Note: the PDK is modified. The flow below ran on IHP SG13G2 with a modified .lib file, in which the cells' delays, pin capacitances and power were randomly rescaled. The results are therefore not those of the original IHP SG13G2. The other PDK files (.lef, .gds, wire RC) are unchanged.

[src/rtl/cpu_pkg.sv]
// Shared CPU definitions: widths, opcode map, ALU/shift codes, control FSM states
// and the registered control bundle.
package cpu_pkg;

    localparam int unsigned OPCODE_W = 8;
    localparam int unsigned ALUOP_W  = 3;
    localparam int unsigned SHIFT_W  = 2;

    localparam logic [OPCODE_W-1:0] OP_LOADI = 8'h00;
    localparam logic [OPCODE_W-1:0] OP_MOV   = 8'h01;
    localparam logic [OPCODE_W-1:0] OP_ADD   = 8'h02;
    localparam logic [OPCODE_W-1:0] OP_SUB   = 8'h03;
    localparam logic [OPCODE_W-1:0] OP_AND   = 8'h04;
    localparam logic [OPCODE_W-1:0] OP_OR    = 8'h05;
    localparam logic [OPCODE_W-1:0] OP_J     = 8'h06;
    localparam logic [OPCODE_W-1:0] OP_BEQ   = 8'h07;
    localparam logic [OPCODE_W-1:0] OP_LWD   = 8'h08;
    localparam logic [OPCODE_W-1:0] OP_LWI   = 8'h09;
    localparam logic [OPCODE_W-1:0] OP_SWD   = 8'h0A;
    localparam logic [OPCODE_W-1:0] OP_SWI   = 8'h0B;
    localparam logic [OPCODE_W-1:0] OP_MUL   = 8'h0C;
    localparam logic [OPCODE_W-1:0] OP_SLL   = 8'h0D;
    localparam logic [OPCODE_W-1:0] OP_SRL   = 8'h0E;
    localparam logic [OPCODE_W-1:0] OP_SRA   = 8'h0F;
    localparam logic [OPCODE_W-1:0] OP_ROR   = 8'h10;
    localparam logic [OPCODE_W-1:0] OP_BNE   = 8'h11;

    localparam logic [ALUOP_W-1:0] ALU_FWD   = 3'b000;
    localparam logic [ALUOP_W-1:0] ALU_ADD   = 3'b001;
    localparam logic [ALUOP_W-1:0] ALU_AND   = 3'b010;
    localparam logic [ALUOP_W-1:0] ALU_OR    = 3'b011;
    localparam logic [ALUOP_W-1:0] ALU_MUL   = 3'b100;
    localparam logic [ALUOP_W-1:0] ALU_SHIFT = 3'b101;

    localparam logic [SHIFT_W-1:0] SH_SLL = 2'b00;
    localparam logic [SHIFT_W-1:0] SH_SRL = 2'b01;
    localparam logic [SHIFT_W-1:0] SH_SRA = 2'b10;
    localparam logic [SHIFT_W-1:0] SH_ROR = 2'b11;

    typedef enum logic [1:0] {
        ST_DECODE = 2'd0,
        ST_MEM    = 2'd1,
        ST_WB     = 2'd2
    } state_e;

    typedef struct packed {
        logic               we;
        logic [ALUOP_W-1:0] aluop;
        logic               reg2_sign_sel;
        logic               op2_sel;
        logic [SHIFT_W-1:0] shift_mode;
        logic               jump;
        logic               branch;
        logic               branch_ne;
        logic               mem_read;
        logic               mem_write;
    } ctrl_t;

endpackage

[src/rtl/opcode_decoder.sv]
// Combinational opcode decode into the datapath control bundle plus
// memory/load classification and an illegal-opcode indication.
module opcode_decoder
    import cpu_pkg::*;
(
    input  logic [OPCODE_W-1:0] opcode,
    output ctrl_t               ctrl_c,
    output logic                is_mem_c,
    output logic                is_load_c,
    output logic                illegal_c
);

    always_comb begin
        ctrl_c    = '0;
        is_mem_c  = 1'b0;
        is_load_c = 1'b0;
        illegal_c = 1'b0;
        case (opcode)
            OP_LOADI: begin ctrl_c.we = 1'b1; ctrl_c.op2_sel = 1'b1; end
            OP_MOV:   ctrl_c.we = 1'b1;
            OP_ADD:   begin ctrl_c.we = 1'b1; ctrl_c.aluop = ALU_ADD; end
            OP_SUB: begin
                ctrl_c.we            = 1'b1;
                ctrl_c.aluop         = ALU_ADD;
                ctrl_c.reg2_sign_sel = 1'b1;
            end
            OP_AND:   begin ctrl_c.we = 1'b1; ctrl_c.aluop = ALU_AND; end
            OP_OR:    begin ctrl_c.we = 1'b1; ctrl_c.aluop = ALU_OR;  end
            OP_MUL:   begin ctrl_c.we = 1'b1; ctrl_c.aluop = ALU_MUL; end
            OP_J:     ctrl_c.jump = 1'b1;
            OP_BEQ, OP_BNE: begin
                ctrl_c.aluop         = ALU_ADD;
                ctrl_c.reg2_sign_sel = 1'b1;
                ctrl_c.branch        = (opcode == OP_BEQ);
                ctrl_c.branch_ne     = (opcode == OP_BNE);
            end
            // Address is base plus register (d forms) or immediate (i forms)
            OP_LWD, OP_LWI, OP_SWD, OP_SWI: begin
                ctrl_c.aluop     = ALU_ADD;
                ctrl_c.op2_sel   = (opcode == OP_LWI) || (opcode == OP_SWI);
                ctrl_c.mem_read  = (opcode == OP_LWD) || (opcode == OP_LWI);
                ctrl_c.mem_write = (opcode == OP_SWD) || (opcode == OP_SWI);
                is_mem_c         = 1'b1;
                is_load_c        = ctrl_c.mem_read;
            end
            OP_SLL, OP_SRL, OP_SRA, OP_ROR: begin
                ctrl_c.we      = 1'b1;
                ctrl_c.aluop   = ALU_SHIFT;
                ctrl_c.op2_sel = 1'b1;
                case (opcode)
                    OP_SLL:  ctrl_c.shift_mode = SH_SLL;
                    OP_SRL:  ctrl_c.shift_mode = SH_SRL;
                    OP_SRA:  ctrl_c.shift_mode = SH_SRA;
                    default: ctrl_c.shift_mode = SH_ROR;
                endcase
            end
            default:  illegal_c = 1'b1;
        endcase
    end

endmodule

[src/rtl/control_fsm.sv]
// Registered multi-cycle control unit: decodes accepted opcodes, sequences
// memory access / write-back and stalls the PC while data memory is busy.
module control_fsm
    import cpu_pkg::*;
(
    input  logic                CLK,
    input  logic                RESET,
    input  logic [OPCODE_W-1:0] OPCODE,
    input  logic                INSTR_VALID,
    input  logic                BUSYWAIT,
    output logic                WRITE_ENABLE,
    output logic [ALUOP_W-1:0]  ALUOP,
    output logic                REG2_SIGN_SEL,
    output logic                OP2_SEL,
    output logic [SHIFT_W-1:0]  SHIFT_MODE,
    output logic                JUMP,
    output logic                BRANCH,
    output logic                BRANCH_NE,
    output logic                MEM_READ,
    output logic                MEM_WRITE,
    output logic                WB_SEL,
    output logic                PC_STALL,
    output logic                ILLEGAL
);

    state_e state_q, state_d;
    ctrl_t  ctrl_q, ctrl_d;
    logic   load_q, load_d;
    logic   pc_stall_q, pc_stall_d;
    logic   wb_sel_q, wb_sel_d;
    logic   illegal_q, illegal_d;

    ctrl_t  dec_ctrl_c;
    logic   dec_is_mem_c;
    logic   dec_is_load_c;
    logic   dec_illegal_c;

    opcode_decoder u_dec (
        .opcode    (OPCODE),
        .ctrl_c    (dec_ctrl_c),
        .is_mem_c  (dec_is_mem_c),
        .is_load_c (dec_is_load_c),
        .illegal_c (dec_illegal_c)
    );

    always_ff @(posedge CLK) begin
        if (RESET) begin
            state_q    <= ST_DECODE;
            ctrl_q     <= '0;
            load_q     <= 1'b0;
            pc_stall_q <= 1'b0;
            wb_sel_q   <= 1'b0;
            illegal_q  <= 1'b0;
        end else begin
            state_q    <= state_d;
            ctrl_q     <= ctrl_d;
            load_q     <= load_d;
            pc_stall_q <= pc_stall_d;
            wb_sel_q   <= wb_sel_d;
            illegal_q  <= illegal_d;
        end
    end

    // Strobes default low each cycle; ALU select and operand muxes hold.
    always_comb begin
        state_d          = state_q;
        ctrl_d           = ctrl_q;
        ctrl_d.we        = 1'b0;
        ctrl_d.jump      = 1'b0;
        ctrl_d.branch    = 1'b0;
        ctrl_d.branch_ne = 1'b0;
        ctrl_d.mem_read  = 1'b0;
        ctrl_d.mem_write = 1'b0;
        load_d           = load_q;
        pc_stall_d       = 1'b0;
        wb_sel_d         = 1'b0;
        illegal_d        = illegal_q;
        case (state_q)
            ST_DECODE: begin
                if (INSTR_VALID) begin
                    ctrl_d    = dec_ctrl_c;
                    load_d    = dec_is_load_c;
                    illegal_d = illegal_q | dec_illegal_c;
                    if (dec_is_mem_c) begin
                        state_d    = ST_MEM;
                        pc_stall_d = 1'b1;
                    end
                end
            end
            ST_MEM: begin
                if (BUSYWAIT) begin
                    ctrl_d.mem_read  = ctrl_q.mem_read;
                    ctrl_d.mem_write = ctrl_q.mem_write;
                    pc_stall_d       = 1'b1;
                end else if (load_q) begin
                    state_d   = ST_WB;
                    ctrl_d.we = 1'b1;
                    wb_sel_d  = 1'b1;
                end else begin
                    state_d = ST_DECODE;
                end
            end
            ST_WB:   state_d = ST_DECODE;
            default: state_d = ST_DECODE;
        endcase
    end

    assign WRITE_ENABLE  = ctrl_q.we;
    assign ALUOP         = ctrl_q.aluop;
    assign REG2_SIGN_SEL = ctrl_q.reg2_sign_sel;
    assign OP2_SEL       = ctrl_q.op2_sel;
    assign SHIFT_MODE    = ctrl_q.shift_mode;
    assign JUMP          = ctrl_q.jump;
    assign BRANCH        = ctrl_q.branch;
    assign BRANCH_NE     = ctrl_q.branch_ne;
    assign MEM_READ      = ctrl_q.mem_read;
    assign MEM_WRITE     = ctrl_q.mem_write;
    assign WB_SEL        = wb_sel_q;
    assign PC_STALL      = pc_stall_q;
    assign ILLEGAL       = illegal_q;

endmodule

[config.mk]
export PLATFORM = ihp-sg13g2
export DESIGN_NAME = control_fsm
export DESIGN_NICKNAME = d
export VERILOG_FILES = /design/src/rtl/cpu_pkg.sv /design/src/rtl/opcode_decoder.sv /design/src/rtl/control_fsm.sv
export SDC_FILE = /design/constraint.sdc
export NUM_CORES = 1
export LEC_CHECK = 0
export BUFFER_PORTS_ARGS = -buffer_cell sg13g2_buf_2
export CORE_AREA = 25 25 88 91
export CTS_CLUSTER_SIZE = 4
export DETAILED_ROUTE_END_ITERATION = 8
export DIE_AREA = 0 0 113 116
export LIB_FILES = /design/modified/sg13g2_stdcell_typ_1p20V_25C.lib
export PLACE_DENSITY_LB_ADDON = 0.08
export SETUP_SLACK_MARGIN = 0.1
export SYNTH_ARGS = -nofsm -noshare
export SYNTH_HDL_FRONTEND = slang
export SYNTH_SLANG_ARGS = --single-unit
[constraint.sdc]
create_clock -name CLK -period 1.9 [get_ports CLK]
set_clock_uncertainty 0.1 [all_clocks]
set_input_delay 0.38 -clock CLK [delete_from_list [all_inputs] [get_ports CLK]]
set_output_delay 0.38 -clock CLK [all_outputs]
set_load 0.03 [all_outputs]
[ihp-sg13g2_excerpts/config.mk]
# Some lines of ihp-sg13g2/config.mk
# The design's config.mk overrides what is set with ?=.
export DONT_USE_CELLS += \
sg13g2_lgcp_1 \
sg13g2_sighold \
sg13g2_slgcp_1 \
sg13g2_dfrbp_2
export CORE_MARGIN ?= 17.5
export PLACE_DENSITY ?= 0.65
export MIN_ROUTING_LAYER    ?= Metal2
export MAX_ROUTING_LAYER    ?= Metal5
[ihp-sg13g2_excerpts/tech.lef]
# Some lines of ihp-sg13g2/lef/sg13g2_tech.lef
LAYER Metal2
  TYPE ROUTING ;
  DIRECTION VERTICAL ;
  PITCH 0.48 ;
  WIDTH 0.20 ;
END Metal2
LAYER Metal3
  TYPE ROUTING ;
  DIRECTION HORIZONTAL ;
  PITCH 0.42 ;
  WIDTH 0.20 ;
END Metal3
LAYER Metal4
  TYPE ROUTING ;
  DIRECTION VERTICAL ;
  PITCH 0.48 ;
  WIDTH 0.20 ;
END Metal4
LAYER Metal5
  TYPE ROUTING ;
  DIRECTION HORIZONTAL ;
  PITCH 0.42 ;
  WIDTH 0.20 ;
END Metal5
# Some lines of ihp-sg13g2/lef/sg13g2_stdcell.lef
SITE CoreSite
  CLASS CORE ;
  SIZE 0.48 BY 3.78 ;
END CoreSite
[ihp-sg13g2_excerpts/setRC.tcl]
# Some lines of ihp-sg13g2/setRC.tcl
# Resistance in kohm and capacitance in pF, per um of wire. Final timing uses extracted values instead.
set_layer_rc -layer Metal2 -resistance 2.53519E-03 -capacitance 1.69121E-04
set_layer_rc -layer Metal3 -resistance 1.54329E-03 -capacitance 1.82832E-04
set_layer_rc -layer Metal4 -resistance 6.31424E-04 -capacitance 1.66454E-04
set_layer_rc -layer Metal5 -resistance 6.84051E-04 -capacitance 8.57431E-05
set_wire_rc -signal -resistance 2.07259E-03 -capacitance 1.73072E-04
set_wire_rc -clock -resistance 2.48603E-03 -capacitance 1.44812E-04
[ihp-sg13g2_excerpts/modified/cells.lib]
/* modified .lib (not the original values) */
/* Excerpt of the modified library that the flow read. Cells: for some kinds of gate, the type with
   the most total area after synthesis of the first run. Some cells of the worst setup path after
   layout of the first run are included. Delay tables are given for some arcs of that path, cut to
   the rows and columns near its slews and loads. Of an arc's conditions, only those that set its
   delay on the path are kept. Further tables are examples, with their first few index points only.
   Everything else is left out. */
/* /design/modified/sg13g2_stdcell_typ_1p20V_25C.lib (modified) */
library (sg13g2_stdcell_typ_1p20V_25C) {
  delay_model : table_lookup;
  capacitive_load_unit (1,pf);
  leakage_power_unit : "1pW";
  time_unit : "1ns";
  voltage_unit : "1V";
  nom_voltage : 1.2;
  power_lut_template (POWER_7x7ds1) {
    variable_1 : input_transition_time;
    variable_2 : total_output_net_capacitance;
  }
  lu_table_template (TIMING_DELAY_7x7ds1) {
    variable_1 : input_net_transition;
    variable_2 : total_output_net_capacitance;
  }
  power_lut_template (passive_POWER_7x1ds1) {
    variable_1 : input_transition_time;
  }
  cell (sg13g2_a21oi_1) {
    area : 9.072;
    cell_leakage_power : 115.622;
    pin (Y) {
      direction : "output";
      function : "!((A1*A2)+B1)";
      timing () {
        related_pin : "A2";
        timing_sense : negative_unate;
        timing_type : combinational;
        cell_rise (TIMING_DELAY_7x7ds1) {
          index_1 ("0.0186, 0.0966, 0.174");
          index_2 ("0.001, 0.0234, 0.039");
          values ( \
            "0.0868139, 0.294593, 0.437341", \
            "0.131337, 0.347026, 0.489997", \
            "0.158215, 0.391012, 0.535359" \
          );
        }
      }
      timing () {
        related_pin : "B1";
        timing_sense : negative_unate;
        timing_type : combinational;
        when : "(A1 * !A2)";
        cell_rise (TIMING_DELAY_7x7ds1) {
          index_1 ("0.0186, 0.0966");
          index_2 ("0.001, 0.0234");
          values ( \
            "0.0699178, 0.281054", \
            "0.112929, 0.336728" \
          );
        }
      }
      internal_power () {
        related_pin : "B1";
        rise_power (POWER_7x7ds1) {
          index_1 ("0.0186, 0.0966");
          index_2 ("0.001, 0.0234, 0.039");
          values ( \
            "0.00357174, 0.00428438, 0.00421864", \
            "0.00347707, 0.00388802, 0.00396451" \
          );
        }
      }
    }
    pin (A1) {
      direction : "input";
      capacitance : 0.00364684;
      rise_capacitance : 0.00361296;
      fall_capacitance : 0.00368072;
    }
    pin (A2) {
      direction : "input";
      capacitance : 0.00368988;
      rise_capacitance : 0.00374594;
      fall_capacitance : 0.00363382;
    }
    pin (B1) {
      direction : "input";
      capacitance : 0.00348273;
      rise_capacitance : 0.00356805;
      fall_capacitance : 0.00339743;
    }
  }
  cell (sg13g2_buf_2) {
    area : 9.072;
    pin (X) {
      direction : "output";
      function : "A";
      timing () {
        related_pin : "A";
        timing_sense : positive_unate;
        timing_type : combinational;
        cell_fall (TIMING_DELAY_7x7ds1) {
          index_1 ("0.0966, 0.174, 0.3294");
          index_2 ("0.001, 0.0468");
          values ( \
            "0.144046, 0.237021", \
            "0.179349, 0.275142", \
            "0.229154, 0.331989" \
          );
        }
      }
    }
    pin (A) {
      direction : "input";
      capacitance : 0.00235733;
      rise_capacitance : 0.0023967;
      fall_capacitance : 0.00231797;
    }
  }
  cell (sg13g2_buf_4) {
    area : 14.5152;
    cell_leakage_power : 698.323;
    pin (X) {
      direction : "output";
      function : "A";
      internal_power () {
        related_pin : "A";
        rise_power (POWER_7x7ds1) {
          index_1 ("0.0186, 0.0966, 0.174");
          index_2 ("0.001, 0.0936");
          values ( \
            "0.0200911, 0.0220746", \
            "0.0197968, 0.0211801", \
            "0.0201059, 0.0208972" \
          );
        }
      }
    }
    pin (A) {
      direction : "input";
      capacitance : 0.00333193;
      rise_capacitance : 0.00347328;
      fall_capacitance : 0.0031906;
    }
  }
  cell (sg13g2_dfrbpq_1) {
    area : 48.9888;
    cell_leakage_power : 694.302;
    pin (Q) {
      direction : "output";
      function : "IQ";
      timing () {
        related_pin : "CLK";
        timing_sense : non_unate;
        timing_type : rising_edge;
        cell_fall (TIMING_DELAY_7x7ds1) {
          index_1 ("0.0186, 0.0966");
          index_2 ("0.001, 0.0234");
          values ( \
            "0.253027, 0.342954", \
            "0.314706, 0.404839" \
          );
        }
      }
    }
    pin (CLK) {
      direction : "input";
      capacitance : 0.00315744;
      rise_capacitance : 0.00338506;
      fall_capacitance : 0.00289187;
      internal_power () {
        rise_power (passive_POWER_7x1ds1) {
          index_1 ("0.0186, 0.0966, 0.174");
          values ( \
            "0.0140294, 0.0135388, 0.0135724" \
          );
        }
      }
    }
    pin (D) {
      direction : "input";
      capacitance : 0.00161837;
      rise_capacitance : 0.00160686;
      fall_capacitance : 0.00162988;
    }
    pin (RESET_B) {
      direction : "input";
      capacitance : 0.00579879;
      rise_capacitance : 0.00581011;
      fall_capacitance : 0.00578935;
    }
    ff (IQ,IQN) {
      clear : "RESET_B'";
      clocked_on : "CLK";
      next_state : "D";
    }
  }
  cell (sg13g2_inv_1) {
    area : 5.4432;
    cell_leakage_power : 128.527;
    pin (Y) {
      direction : "output";
      function : "!(A)";
      timing () {
        related_pin : "A";
        timing_sense : negative_unate;
        timing_type : combinational;
        cell_rise (TIMING_DELAY_7x7ds1) {
          index_1 ("0.0186, 0.0966, 0.174");
          index_2 ("0.001, 0.0234");
          values ( \
            "0.0320809, 0.132439", \
            "0.0621401, 0.198711", \
            "0.0771565, 0.251207" \
          );
        }
      }
    }
    pin (A) {
      direction : "input";
      capacitance : 0.00249468;
      rise_capacitance : 0.0025397;
      fall_capacitance : 0.00244967;
    }
  }
  cell (sg13g2_mux2_1) {
    area : 18.144;
    cell_leakage_power : 504.995;
    pin (X) {
      direction : "output";
      function : "(!S*A0)+(S*A1)";
      timing () {
        related_pin : "A0";
        timing_sense : positive_unate;
        timing_type : combinational;
        cell_rise (TIMING_DELAY_7x7ds1) {
          index_1 ("0.0186, 0.0966");
          index_2 ("0.001, 0.0234, 0.039");
          values ( \
            "0.10809, 0.204709, 0.265441", \
            "0.156678, 0.253753, 0.314617" \
          );
        }
      }
    }
    pin (A0) {
      direction : "input";
      capacitance : 0.00239127;
      rise_capacitance : 0.00242779;
      fall_capacitance : 0.00235475;
    }
    pin (A1) {
      direction : "input";
      capacitance : 0.00248076;
      rise_capacitance : 0.00251713;
      fall_capacitance : 0.0024444;
    }
    pin (S) {
      direction : "input";
      capacitance : 0.00434327;
      rise_capacitance : 0.00438307;
      fall_capacitance : 0.00430347;
    }
  }
  cell (sg13g2_nand2b_1) {
    area : 9.072;
    cell_leakage_power : 151.769;
    pin (Y) {
      direction : "output";
      function : "!(!A_N*B)";
      timing () {
        related_pin : "A_N";
        timing_sense : positive_unate;
        timing_type : combinational;
        cell_fall (TIMING_DELAY_7x7ds1) {
          index_1 ("0.0186, 0.0966");
          index_2 ("0.001, 0.0234");
          values ( \
            "0.0689153, 0.174555", \
            "0.104344, 0.210636" \
          );
        }
      }
    }
    pin (A_N) {
      direction : "input";
      capacitance : 0.00266819;
      rise_capacitance : 0.0027038;
      fall_capacitance : 0.00263259;
    }
    pin (B) {
      direction : "input";
      capacitance : 0.00360019;
      rise_capacitance : 0.00374101;
      fall_capacitance : 0.00345938;
    }
  }
  cell (sg13g2_nor2_1) {
    area : 7.2576;
    cell_leakage_power : 98.679;
    pin (Y) {
      direction : "output";
      function : "!(A+B)";
      timing () {
        related_pin : "A";
        timing_sense : negative_unate;
        timing_type : combinational;
        cell_rise (TIMING_DELAY_7x7ds1) {
          index_1 ("0.0186, 0.0966, 0.174");
          index_2 ("0.001, 0.0234, 0.039");
          values ( \
            "0.0432063, 0.178105, 0.270577", \
            "0.0675789, 0.210161, 0.302945", \
            "0.080822, 0.238132, 0.332099" \
          );
        }
      }
    }
    pin (A) {
      direction : "input";
      capacitance : 0.00294946;
      rise_capacitance : 0.00292181;
      fall_capacitance : 0.0029771;
    }
    pin (B) {
      direction : "input";
      capacitance : 0.00283149;
      rise_capacitance : 0.00290299;
      fall_capacitance : 0.00275998;
    }
  }
  cell (sg13g2_o21ai_1) {
    area : 9.072;
    cell_leakage_power : 225.419;
    pin (Y) {
      direction : "output";
      function : "!((A1+A2)*B1)";
      timing () {
        related_pin : "A1";
        timing_sense : negative_unate;
        timing_type : combinational;
        cell_rise (TIMING_DELAY_7x7ds1) {
          index_1 ("0.0186, 0.0966");
          index_2 ("0.001, 0.0234");
          values ( \
            "0.0761993, 0.254935", \
            "0.108697, 0.291876" \
          );
        }
      }
    }
    pin (A1) {
      direction : "input";
      capacitance : 0.003911;
      rise_capacitance : 0.00401845;
      fall_capacitance : 0.00380355;
    }
    pin (A2) {
      direction : "input";
      capacitance : 0.0038751;
      rise_capacitance : 0.00409195;
      fall_capacitance : 0.00365825;
    }
    pin (B1) {
      direction : "input";
      capacitance : 0.00372317;
      rise_capacitance : 0.00382756;
      fall_capacitance : 0.00361878;
    }
  }
  cell (sg13g2_or2_1) {
    area : 9.072;
    cell_leakage_power : 144.768;
    pin (X) {
      direction : "output";
      function : "(A+B)";
      timing () {
        related_pin : "B";
        timing_sense : positive_unate;
        timing_type : combinational;
        cell_fall (TIMING_DELAY_7x7ds1) {
          index_1 ("0.0186, 0.0966, 0.174");
          index_2 ("0.001, 0.0234");
          values ( \
            "0.142787, 0.25032", \
            "0.195842, 0.304811", \
            "0.233471, 0.344955" \
          );
        }
      }
    }
    pin (A) {
      direction : "input";
      capacitance : 0.00222187;
      rise_capacitance : 0.00221337;
      fall_capacitance : 0.00223037;
    }
    pin (B) {
      direction : "input";
      capacitance : 0.00206741;
      rise_capacitance : 0.00211406;
      fall_capacitance : 0.00202074;
    }
  }
  cell (sg13g2_tiehi) {
    area : 7.2576;
    cell_leakage_power : 98.7124;
    pin (L_HI) {
      direction : "output";
      function : "1";
    }
  }
}
The following results are with the modified .lib, not the original.
======== Yosys cells after proc, flatten, opt, wreduce, memory -nomap -nowiden ========
Index checks and enable logic that the tools add are counted.
word-level totals
  bits in registers ....................... 19
  bits of input ports ..................... 12
  output and inout port bits .............. 16
  word-level logic and storage cells ...... 86
operators by class
  eq/ne operators ......................... 21
  mux-type cells .......................... 27
  bitwise gates (word level) .............. 5
  reduce and logical (&&, ||, !) cells .... 18
operators by type and width
  operator                                                          number
  8-bit by 4-bit == test with 1-bit output (second input constant)  8
  8-bit by 3-bit == test with 1-bit output (second input constant)  4
  18-bit OR reduction                                               1
  8-bit by 2-bit == test with 1-bit output (second input constant)  2
  8-bit by 5-bit == test with 1-bit output (second input constant)  2
  2-bit two-way mux                                                 8
  3-bit one-hot mux with 5 select lines                             1
  13-bit two-way mux                                                1
  4-bit OR reduction                                                3
  1-bit two-way mux                                                 11
  11-bit OR reduction                                               1
  8-bit by 1-bit == test with 1-bit output (second input constant)  1
  8-bit logical NOT                                                 1
  2-bit one-hot mux with 2 select lines                             2
  8-bit OR reduction                                                1
  2-bit != test (second input constant)                             3
  1-bit one-hot mux with 2 select lines                             3
  2-bit one-hot mux with 3 select lines                             1
  3-bit OR reduction                                                2
  5-bit OR reduction                                                1
  1-bit NOT                                                         4
  2-bit OR reduction                                                2
  1-bit logical OR                                                  3
  3-bit AND reduction                                               1
  4 further kinds                                                   4

======== Logic depth before layout (Yosys ltp) ========
Gate-level depths: netlist of the first run.
  depth after elaboration ................. 6
  depth in mapped cells ................... 6
  mapped depth without buffers ............ 5

======== Cells and area by module ========
From an unflattened synthesis of the first run, not the netlist that was laid out.
second synthesis, totals
  cells, all modules ...................... 124
  area total of the unflattened synthesis .. 1948.6 sq um
modules (own cells, without submodules)
  module          times used  cells an instance  area each (sq um)  seq. area each (sq um)
  control_fsm     1           75                 1455.1             930.8
  opcode_decoder  1           49                 493.5              0.0

======== Least setup slack after synthesis of the first run ========
No wires, ideal clock.
  kind .................................... input to register
  start point ............................. input port OPCODE[5]
  end point ............................... register ctrl_q, in the netlist MEM_READ
  library setup time ...................... 219 ps
  arrival time ............................ 1450 ps
  required time ........................... 1581 ps
  setup slack ............................. 130 ps
  stages .................................. 6
  buffers on the path ..................... 1
  path through ............................ or3_1 buf_4 nor3_2 nand3_1 or2_1 a21oi_1
on the way
  cells in the longest elaborated chain, start to end .. 5
  elaborated cells on any way between the ends .. 9
  those cells by class .................... eq/ne (4); mux (3); reduce/logical (2)
ends and longest elaborated chain
  item                                                         RTL line                                    RTL
  start: declaration                                           control_fsm.sv:8                            input logic [OPCODE_W-1:0] OPCODE,
  8-bit by 4-bit == test with 1-bit output (on tied branches)  opcode_decoder.sv:18, opcode_decoder.sv:41
  4-bit OR reduction or 1-bit logical OR (tied branches)       opcode_decoder.sv:18, opcode_decoder.sv:41
  2-bit two-way mux *                                          opcode_decoder.sv:18                        case (opcode)
  13-bit two-way mux *                                         control_fsm.sv:80                           if (INSTR_VALID) begin
  2-bit one-hot mux with 2 select lines *                      control_fsm.sv:78                           case (state_q)
  end signal: assignment                                       control_fsm.sv:56                           ctrl_q <= ctrl_d;
  end: declaration                                             control_fsm.sv:27                           ctrl_t ctrl_q, ctrl_d;
Every way passes the cells marked *; elsewhere a longest branch is shown, timed or not.
A chain may end at the register's enable or synchronous reset.

======== Final worst setup path of the first run ========
  start point ............................. register state_q[1]
  end point ............................... register ctrl_q, in the netlist REG2_SIGN_SEL
on the way
  cells in the longest elaborated chain, start to end .. 2
ends and longest elaborated chain
  item                           RTL line           RTL
  start: declaration             control_fsm.sv:26  state_e state_q, state_d;
  start signal: assignment       control_fsm.sv:55  state_q <= state_d;
  2-bit logical NOT              control_fsm.sv:78
  2-bit AND reduction (no line)  n/a
Every way passes these cells.

======== Use of the excerpt's cells after synthesis of the first run ========
cells by type
  cell type         number  area (sq um)
  dfrbpq_1          19      930.8
  a21oi_1           12      108.9
  buf_4             7       101.6
  nand2b_1          8       72.6
  nor2_1            10      72.6
  or2_1             5       45.4
  o21ai_1           4       36.3
  inv_1             5       27.2
  mux2_1            1       18.1
  tiehi             1       7.3
  other types (16)  39      397.2
  all cells         111     1817.9

======== Slew, load and delay along the final worst setup path of the first run ========
With extracted wires. A load is pins plus wire; the timer also models wire resistance, so a delay can differ from the table's value at that load.
launch
  kind .................................... register to register
  clock arrival at the launching flip-flop .. 0.2963 ns
arcs
  cell type  pins      edges         input wire delay (ns)  slew at the input (ns)  fanout  load capacitance (pF)  arc delay (ns)  output arrival (ns)
  dfrbpq_1   CLK to Q  rise to fall  0.0000                 0.0889                  3       0.0104                 0.3463          0.6426
  nand2b_1   A_N to Y  fall to fall  0.0001                 0.0663                  2       0.0102                 0.1340          0.7766
  or2_1      B to X    fall to fall  0.0001                 0.0781                  4       0.0162                 0.2568          1.0335
  buf_2      A to X    fall to fall  0.0001                 0.1107                  6       0.0278                 0.2049          1.2385
  a21oi_1    B1 to Y   fall to rise  0.0002                 0.0829                  1       0.0043                 0.1384          1.3771
  nand2b_1   B to Y    rise to fall  0.0000                 0.1149                  1       0.0041                 0.0881          1.4652
  a21oi_1    A2 to Y   fall to rise  0.0000                 0.0519                  1       0.0023                 0.1179          1.5831
at the end point
  arrival time ............................ 1.5831 ns
  required time ........................... 1.8727 ns
  setup slack ............................. 0.2896 ns

The following results are with the modified .lib, not the original.
==> results.sh, run 1 <==
export IMPL_status="finished, final reports clean"
export IMPL_grt_start_max_net_pins=9
export IMPL_yosys_area_top_type_share_pct=51.2
export IMPL_fp_dieW_um=113
export IMPL_cts_buffer_depth=2
export IMPL_drt_iter0_markers=98
export IMPL_drv_cap=0
export IMPL_synth_area_um2=1820
export IMPL_ys_seq_elements=19
export IMPL_cts_root_buf="buf_2"
export IMPL_final_seq_area_um2=931
export IMPL_worstPathArrival_ps=1580
export IMPL_grt_pass1_wl_mm=6.08
export IMPL_nFillCells=259
export IMPL_drt_metal2_wl_mm=2.10
export IMPL_critPathCaptureType="register"
export IMPL_dp_hpwl_mm=3.18
export IMPL_yosys_most_used_dff="dfrbpq_1"
export IMPL_ir_drop_v=0.00356
export IMPL_via_per_inst=5.41
export IMPL_htreeDepth=2
export IMPL_fanout_violations=0
export IMPL_finalMaxSlewViolations=0
export IMPL_startpoint_type="register"
export IMPL_metal4_length_um=208
export IMPL_finalWorstSetupSlack_ps=290
export IMPL_nets=182
export IMPL_rsz0062_at_grt="false"
export IMPL_post_route_drc_count=0
export IMPL_gp_congestion=0.473
export IMPL_first_global_vias=929
export IMPL_final_cell_mix="buf_2, dfrbpq_1, tiehi"
export IMPL_syn_instance_count=111
export IMPL_worst_hold_path_num_cells=2
export IMPL_period_share_pct=84.8
export IMPL_setup_violations=0
export IMPL_hold_violations=0
export IMPL_synth_seq_area_share_pct=51.2
export IMPL_wl_mm=3.85
export IMPL_clk_pin_slew_ps=100
export IMPL_clock_sinks=19
export IMPL_postCtsSetupRepairBufs=0
export IMPL_final_common_cell="buf_2"
export IMPL_fmax_mhz=621
export IMPL_syn_area_per_cell_um2=16.4
export IMPL_period_needed_ps=1610
export IMPL_final_antenna_net_count=0
export IMPL_leakagePower_nw=187
export IMPL_antenna_found_initial=0
export IMPL_crit_type="reg -> reg"
export IMPL_fin_setup_tns_ps=0
export IMPL_initial_core_util_pct=45.3
export IMPL_worst_pin_slew_ps=308
export IMPL_timing_slew_headroom_pct=87.7
export IMPL_area_growth_pct=24.1
export IMPL_taps=0
export IMPL_diodes=0
export IMPL_synth_area_leaders="dfrbpq_1, a21oi_1, buf_4"
export IMPL_overflow=0
export IMPL_row_count=17
export IMPL_core_um2=4010
export IMPL_reg2reg_depth=6
export IMPL_cts_buffers=5
export IMPL_drt_pass1_iterations=4
export IMPL_hp_class="in -> reg"
export IMPL_drive_gt1_share_pct=22.5
export IMPL_vias=914
export IMPL_wl_per_cell_um=22.8
export IMPL_power_density_nw_per_um2=407
export IMPL_netlist_top_cell_by_area="dfrbpq_1"
export IMPL_wl_metal3_mm=1.54
export IMPL_ys_types=26
export IMPL_total_power_w=0.000917
export IMPL_die_area_um2=13100
export IMPL_grt_usage_pct=4.34
export IMPL_cts_tree="done"
export IMPL_post_place_ws_ps=-9.74
export IMPL_multi_input_area_um2=729
export IMPL_cp_data_required_time_ps=1870
export IMPL_clock_latency_ps=300
export IMPL_numPortBuffers=27
export IMPL_yosys_warnings=1
export IMPL_crit_fanout=6
export IMPL_io_pins=28
export IMPL_die_h_um=116
## registers in the layout, summed over array words and instances (netlist names)
signal / cells
MEM_READ: 1
OP2_SEL: 1
BRANCH: 1
PC_STALL: 1
MEM_WRITE: 1
ILLEGAL: 1
REG2_SIGN_SEL: 1
JUMP: 1
load_q: 1
WB_SEL: 1
BRANCH_NE: 1
state_q: 2
SHIFT_MODE: 2
ALUOP: 3
WRITE_ENABLE: 1
## synth_stat cells, types with 2 or more instances
master / number
buf_4: 7
a21oi_1: 12
a22oi_1: 3
nor2_1: 10
nand2_1: 9
buf_1: 3
nand4_1: 2
dfrbpq_1: 19
a221oi_1: 4
nand2b_1: 8
nor3_1: 3
nand3_1: 5
or2_1: 5
o21ai_1: 4
inv_1: 5
nor4_1: 2
## final cells by class
class,count,area share [%]
clock buffer,6,2.65
tie,19,6.11
inverter,5,1.21
multi-input combinational,76,32.3
timing repair buffer,44,16.4
sequential,19,41.3
## kinds of logic (layout without fill, tap and decap cells)
group | Yosys count | in the layout | synth area share [%]
buffers and inverters | 15 | 55 | 8.28
AO/OA/AOI/OAI | 23 | 23 | 13.0
multiplexers | 1 | 1 | 0.998
flip-flops | 19 | 19 | 51.2
AND/OR/NAND/NOR | 52 | 52 | 26.1
other | 1 | 19 | 0.399
## worst max-delay path, stage by stage (launching register included)
cell and delay (ps):
dfrbpq_1 350, nand2b_1 130, or2_1 260, buf_2 200
a21oi_1 140, nand2b_1 90, a21oi_1 120
## per-stage QoR
| stage | hold slack (ps) | cells | util (%) | instance area (um^2) |
|---|---|---|---|---|
| 5_1_grt | 163 | 169 | 56.2 | 2260 |
| 2_1_floorplan | 352 | 129 | - | 1950 |
| 6_report | 182 | 169 | 56.2 | 2260 |
| 3_5_place_dp | 392 | 163 | 54.7 | 2190 |
| 4_1_cts | 175 | 169 | 56.2 | 2250 |
| 3_3_place_gp | 377 | 163 | 54.7 | 2190 |
## power by group
group | internal (W) | switching (W) | total [W]
logic | 0.0000273 | 0.0000396 | 0.0000669
clock network | 0.0000792 | 0.0000888 | 0.000168
registers | 0.000681 | 0.00000115 | 0.000682
total | 0.000787 | 0.000130 | 0.000917
## metal layers
layer / GRT usage [%] / share of wire [%]
Metal2: 11.8 / 55
Metal5: 0 / 0
Metal4: 0 / 5.4
Metal3: 6.10 / 40
## final timing paths
kind | start | end | slack [ps]
max | state_q[1]$_SDFFE_PP0P_ | REG2_SIGN_SEL$_SDFFE_PP0P_ | 290
min | RESET | ALUOP[1]$_SDFFE_PP0P_ | 180
max reg2reg | state_q[1]$_SDFFE_PP0P_ | REG2_SIGN_SEL$_SDFFE_PP0P_ | 290
min reg2reg | ALUOP[2]$_SDFFE_PP0P_ | ALUOP[2]$_SDFFE_PP0P_ | 420
## timing repair
item,4_1_cts,5_1_grt
hold buffers,0,0
setup endpoints to repair,0,1
resized for setup,0,1
hold endpoints to repair,0,0
Note: power is estimated with default switching activity, not from simulation.
==> run 2, diff against run 1 <==
==> constraint.sdc (replaced) <==
create_clock -name CLK -period 1.6 [get_ports CLK]
set_clock_uncertainty 0.1 [all_clocks]
set_input_delay 0.32 -clock CLK [delete_from_list [all_inputs] [get_ports CLK]]
set_output_delay 0.32 -clock CLK [all_outputs]
set_load 0.03 [all_outputs]
The following results are with the modified .lib, not the original.
==> results.sh, run 2 (synthesis results as in run 1) <==
export IMPL_rsz0062_at_grt="true"
export IMPL_cts_buffer_depth=2
export IMPL_row_count=17
export IMPL_crit_slowest_cell="or3_1"
export IMPL_period_needed_ps=1530
export IMPL_cp_data_required_time_ps=1580
export IMPL_path_common_cell="a221oi_1"
export IMPL_period_share_pct=95.7
export IMPL_cp_buffers_inverters=2
export IMPL_status="finished, final reports clean"
export IMPL_nets=204
export IMPL_grt_pass1_wl_mm=6.26
export IMPL_worstPathArrival_ps=1510
export IMPL_drive_gt1_share_pct=28.3
export IMPL_fanout_violations=0
export IMPL_finalWorstSetupSlack_ps=68.5
export IMPL_cts_tree="done"
export IMPL_hp_class="in -> reg"
export IMPL_vias=968
export IMPL_clk_pin_slew_ps=110
export IMPL_power_density_nw_per_um2=450
export IMPL_initial_core_util_pct=45.3
export IMPL_timing_hold_ws_ps=167
export IMPL_reg2reg_depth=4
export IMPL_final_common_cell="buf_2"
export IMPL_numPortBuffers=27
export IMPL_worst_pin_slew_ps=269
export IMPL_area_growth_pct=35.8
export IMPL_gp_congestion=0.480
export IMPL_crit_fanout=6
export IMPL_drt_metal2_wl_mm=2.29
export IMPL_final_antenna_net_count=0
export IMPL_critPathCaptureType="register"
export IMPL_metal4_length_um=80
export IMPL_first_global_vias=1053
export IMPL_drt_iter0_markers=61
export IMPL_total_power_w=0.00111
export IMPL_hold_violations=0
export IMPL_htreeDepth=2
export IMPL_worst_hold_path_num_cells=2
export IMPL_finalMaxSlewViolations=0
export IMPL_grt_usage_pct=4.33
export IMPL_wl_per_cell_um=20.4
export IMPL_cts_root_buf="buf_2"
export IMPL_taps=0
export IMPL_io_pins=28
export IMPL_fmax_mhz=653
export IMPL_overflow=0
export IMPL_drv_cap=0
export IMPL_cts_buffers=5
export IMPL_fin_setup_tns_ps=0
export IMPL_ir_drop_v=0.00247
export IMPL_leakagePower_nw=174
export IMPL_dp_hpwl_mm=3.12
export IMPL_fp_dieW_um=113
export IMPL_final_cell_mix="buf_2, buf_1, tiehi"
export IMPL_die_h_um=116
export IMPL_setup_violations=0
export IMPL_clock_latency_ps=300
export IMPL_largest_reg_flops=3
export IMPL_die_area_um2=13100
export IMPL_grt_start_max_net_pins=9
export IMPL_antenna_found_initial=0
export IMPL_core_um2=4010
export IMPL_drt_pass1_iterations=5
export IMPL_crit_type="in -> reg"
export IMPL_diodes=0
export IMPL_post_place_ws_ps=-218
export IMPL_nFillCells=237
export IMPL_crit_cells=6
export IMPL_via_per_inst=5.07
export IMPL_clock_sinks=19
export IMPL_slowest_delay_ps=370
export IMPL_wl_metal3_mm=1.53
export IMPL_timing_slew_headroom_pct=89.3
export IMPL_post_route_drc_count=0
export IMPL_cp_top_family="simple AND/OR/NAND/NOR gates"
export IMPL_wl_mm=3.90
export IMPL_startpoint_type="primary input"
export IMPL_fin_util_pct=61.6
export IMPL_holdBufCountCts=0
export IMPL_cp_cell_sequence="buf_2 -> or3_1 -> buf_1 -> a221oi_1 -> or2_1 -> a221oi_1"
## run 2: changes by cell type in the layout (fill, tap and decap cells not counted), moves of 2 or more
cell,previous run,this run
a21oi_1,12,10
a21oi_2,0,2
buf_1,16,29
buf_2,33,41
dfrbpq_1,19,17
dfrbpq_2,0,2
## run 2: stage by stage
stage,std cells,area (um^2)
floorplan,129,1980
global placement,182,2360
detailed placement,182,2360
CTS,189,2430
global route,191,2470
finish,191,2470
## run 2: final cells by class
cell class | instances | area [um^2] | share of cell area, %
sequential | 19 | 934 | 37.8
clock buffer | 6 | 59.9 | 2.42
timing repair buffer | 66 | 561 | 22.7
tie | 19 | 138 | 5.58
multi-input combinational | 76 | 749 | 30.3
inverter | 5 | 27.2 | 1.10
## run 2: per-layer routing
layer | part of all wire [%] | up-vias | GRT usage [%]
Metal5 | 0 | - | 0
Metal4 | 2.0 | 0 | 0
Metal3 | 39 | 20 | 6.47
Metal2 | 59 | 413 | 11.3
Metal1 | - | 535 | -
## run 2: power by group
| part | internal (W) | switching [W] |
|---|---|---|
| Clock | 0.0000943 | 0.000113 |
| Sequential | 0.000808 | 0.00000160 |
| Combinational | 0.0000435 | 0.0000497 |
## run 2: final timing paths
path                                                 start                          to  slack, ps
worst max-delay path                             OPCODE[5]        ILLEGAL$_SDFFE_PP0P_         70
worst min-delay path                                 RESET       ALUOP[1]$_SDFFE_PP0P_        170
worst max register to register     state_q[1]$_SDFFE_PP0P_        ILLEGAL$_SDFFE_PP0P_         80
worst min register to register  REG2_SIGN_SEL$_SDFFE_PP0P_  REG2_SIGN_SEL$_SDFFE_PP0P_        420
## run 2: repair_timing
| item | 4_1_cts | 5_1_grt |
|---|---|---|
| gates resized for setup | 2 | 10 |
| setup buffers | 1 | 2 |
| endpoints found under the setup margin | 6 | 14 |
| pin swaps | 6 | 12 |
==> run 3, diff against run 2 <==
--- a/config.mk
+++ b/config.mk
@@ -6,10 +6,12 @@
 export NUM_CORES = 1
 export LEC_CHECK = 0
 export BUFFER_PORTS_ARGS = -buffer_cell sg13g2_buf_2
-export CORE_AREA = 25 25 88 91
+export CELL_PAD_IN_SITES_DETAIL_PLACEMENT = 1
+export CELL_PAD_IN_SITES_GLOBAL_PLACEMENT = 1
+export CORE_MARGIN = 25
+export CORE_UTILIZATION = 41
 export CTS_CLUSTER_SIZE = 4
 export DETAILED_ROUTE_END_ITERATION = 8
-export DIE_AREA = 0 0 113 116
 export LIB_FILES = /design/modified/sg13g2_stdcell_typ_1p20V_25C.lib
 export PLACE_DENSITY_LB_ADDON = 0.08
 export SETUP_SLACK_MARGIN = 0.1
The following results are with the modified .lib, not the original.
==> results.sh, run 3 (synthesis results as in run 1) <==
export IMPL_gp_congestion=0.464
export IMPL_cp_cell_sequence="nand2b_1 -> buf_1 -> nor3_2 -> nand3_1 -> or2_1 -> a21oi_2"
export IMPL_period_share_pct=102
export IMPL_crit_slowest_cell="dfrbpq_2"
export IMPL_taps=0
export IMPL_rsz0062_at_grt="true"
export IMPL_die_area_um2=13600
export IMPL_cts_tree="done"
export IMPL_cp_data_required_time_ps=1580
export IMPL_nFillCells=314
export IMPL_crit_type="reg -> reg"
export IMPL_violations="negative setup slack"
export IMPL_initial_core_util_pct=43.0
export IMPL_cp_buffers_inverters=1
export IMPL_holdBufCountCts=0
export IMPL_htreeDepth=2
export IMPL_core_um2=4230
export IMPL_crit_fanout=3
export IMPL_period_needed_ps=1630
export IMPL_largest_reg_flops=3
export IMPL_grt_usage_pct=4.59
export IMPL_nets=204
export IMPL_grt_pass1_wl_mm=7.01
export IMPL_cts_root_buf="buf_2"
export IMPL_antenna_found_initial=0
export IMPL_drt_pass1_iterations=4
export IMPL_hold_violations=0
export IMPL_vias=1023
export IMPL_final_antenna_net_count=0
export IMPL_die_h_um=117
export IMPL_worst_pin_slew_ps=331
export IMPL_fmax_mhz=612
export IMPL_final_seq_area_um2=934
export IMPL_cts_buffers=5
export IMPL_worstPathArrival_ps=1620
export IMPL_clock_latency_ps=330
export IMPL_hp_class="in -> reg"
export IMPL_timing_slew_headroom_pct=86.8
export IMPL_status="finished, violations left"
export IMPL_dp_hpwl_mm=3.53
export IMPL_setup_violations=2
export IMPL_post_route_drc_count=0
export IMPL_io_pins=28
export IMPL_fin_setup_tns_ps=-50.5
export IMPL_fin_cells=191
export IMPL_cts_buffer_depth=2
export IMPL_cp_top_family="simple AND/OR/NAND/NOR gates"
export IMPL_drv_cap=0
export IMPL_fanout_violations=0
export IMPL_clock_sinks=19
export IMPL_final_common_cell="buf_2"
export IMPL_fp_dieW_um=117
export IMPL_clk_pin_slew_ps=90
export IMPL_row_count=17
export IMPL_power_density_nw_per_um2=436
export IMPL_drive_gt1_share_pct=34.6
export IMPL_via_per_inst=5.36
export IMPL_ir_drop_v=0.00284
export IMPL_overflow=0
export IMPL_grt_start_max_net_pins=9
export IMPL_final_cell_mix="buf_2, buf_1, tiehi"
export IMPL_diodes=0
export IMPL_placed_cells=183
export IMPL_drt_iter0_markers=74
export IMPL_area_growth_pct=41.9
export IMPL_slowest_delay_ps=350
export IMPL_leakagePower_nw=155
export IMPL_critPathCaptureType="register"
export IMPL_startpoint_type="register"
export IMPL_finalMaxSlewViolations=0
export IMPL_first_global_vias=1103
export IMPL_numPortBuffers=27
export IMPL_wl_mm=4.46
export IMPL_wl_per_cell_um=23.3
export IMPL_multi_input_area_um2=804
export IMPL_finalWorstSetupSlack_ps=-33.9
run 3: timing repair:
action,4_1_cts,5_1_grt
pin swaps,3,14
resized for setup,4,23
setup buffers,2,1
endpoints found under the setup margin,11,16
run 3: final cells by class:
type	instances	share of cell area [%]
tie cells	19	5.34
inverters	5	1.05
flip-flops and latches	19	36.2
multi-input cells	76	31.2
clock buffers	6	2.32
repair buffers	66	23.9
run 3: worst paths after layout:
kind / start / to / slack (ps) / depth (start not counted)
max reg2reg: state_q[1]$_SDFFE_PP0P_ / MEM_READ$_SDFFE_PP0P_ / -30 / 6
max: state_q[1]$_SDFFE_PP0P_ / MEM_READ$_SDFFE_PP0P_ / -30 / 6
min: RESET / ALUOP[2]$_SDFFE_PP0P_ / 200 / 2
min reg2reg: ALUOP[2]$_SDFFE_PP0P_ / ALUOP[2]$_SDFFE_PP0P_ / 420 / 2
run 3: report_power, final:
group          internal (W)  total [W]  switching [W]
clock             0.0000942   0.000209       0.000115
combinational     0.0000511   0.000107      0.0000557
sequential         0.000808   0.000810     0.00000160
total              0.000954    0.00113       0.000172
run 3: metrics by stage:
stage          cell area (um^2)  total power, W  worst slack [ps]  util (%)  hold WS, ps
4_1_cts                    2430         0.00112              61.0      57.5          163
3_3_place_gp               2350        0.000918              -176      55.6          372
2_1_floorplan              1980        0.000893             -94.5         -          352
5_1_grt                    2580         0.00116              -139      61.1          157
3_5_place_dp               2350        0.000921              -210      55.6          382
6_report                   2580         0.00113             -33.9      61.1          197
run 3: metal layers:
metal   vias up  wire length [um]  GRT usage, %
Metal1      538                 -             -
Metal2      461              2590          12.1
Metal3       24              1760          6.84
Metal4        0               110             0
Metal5        -                 0             0
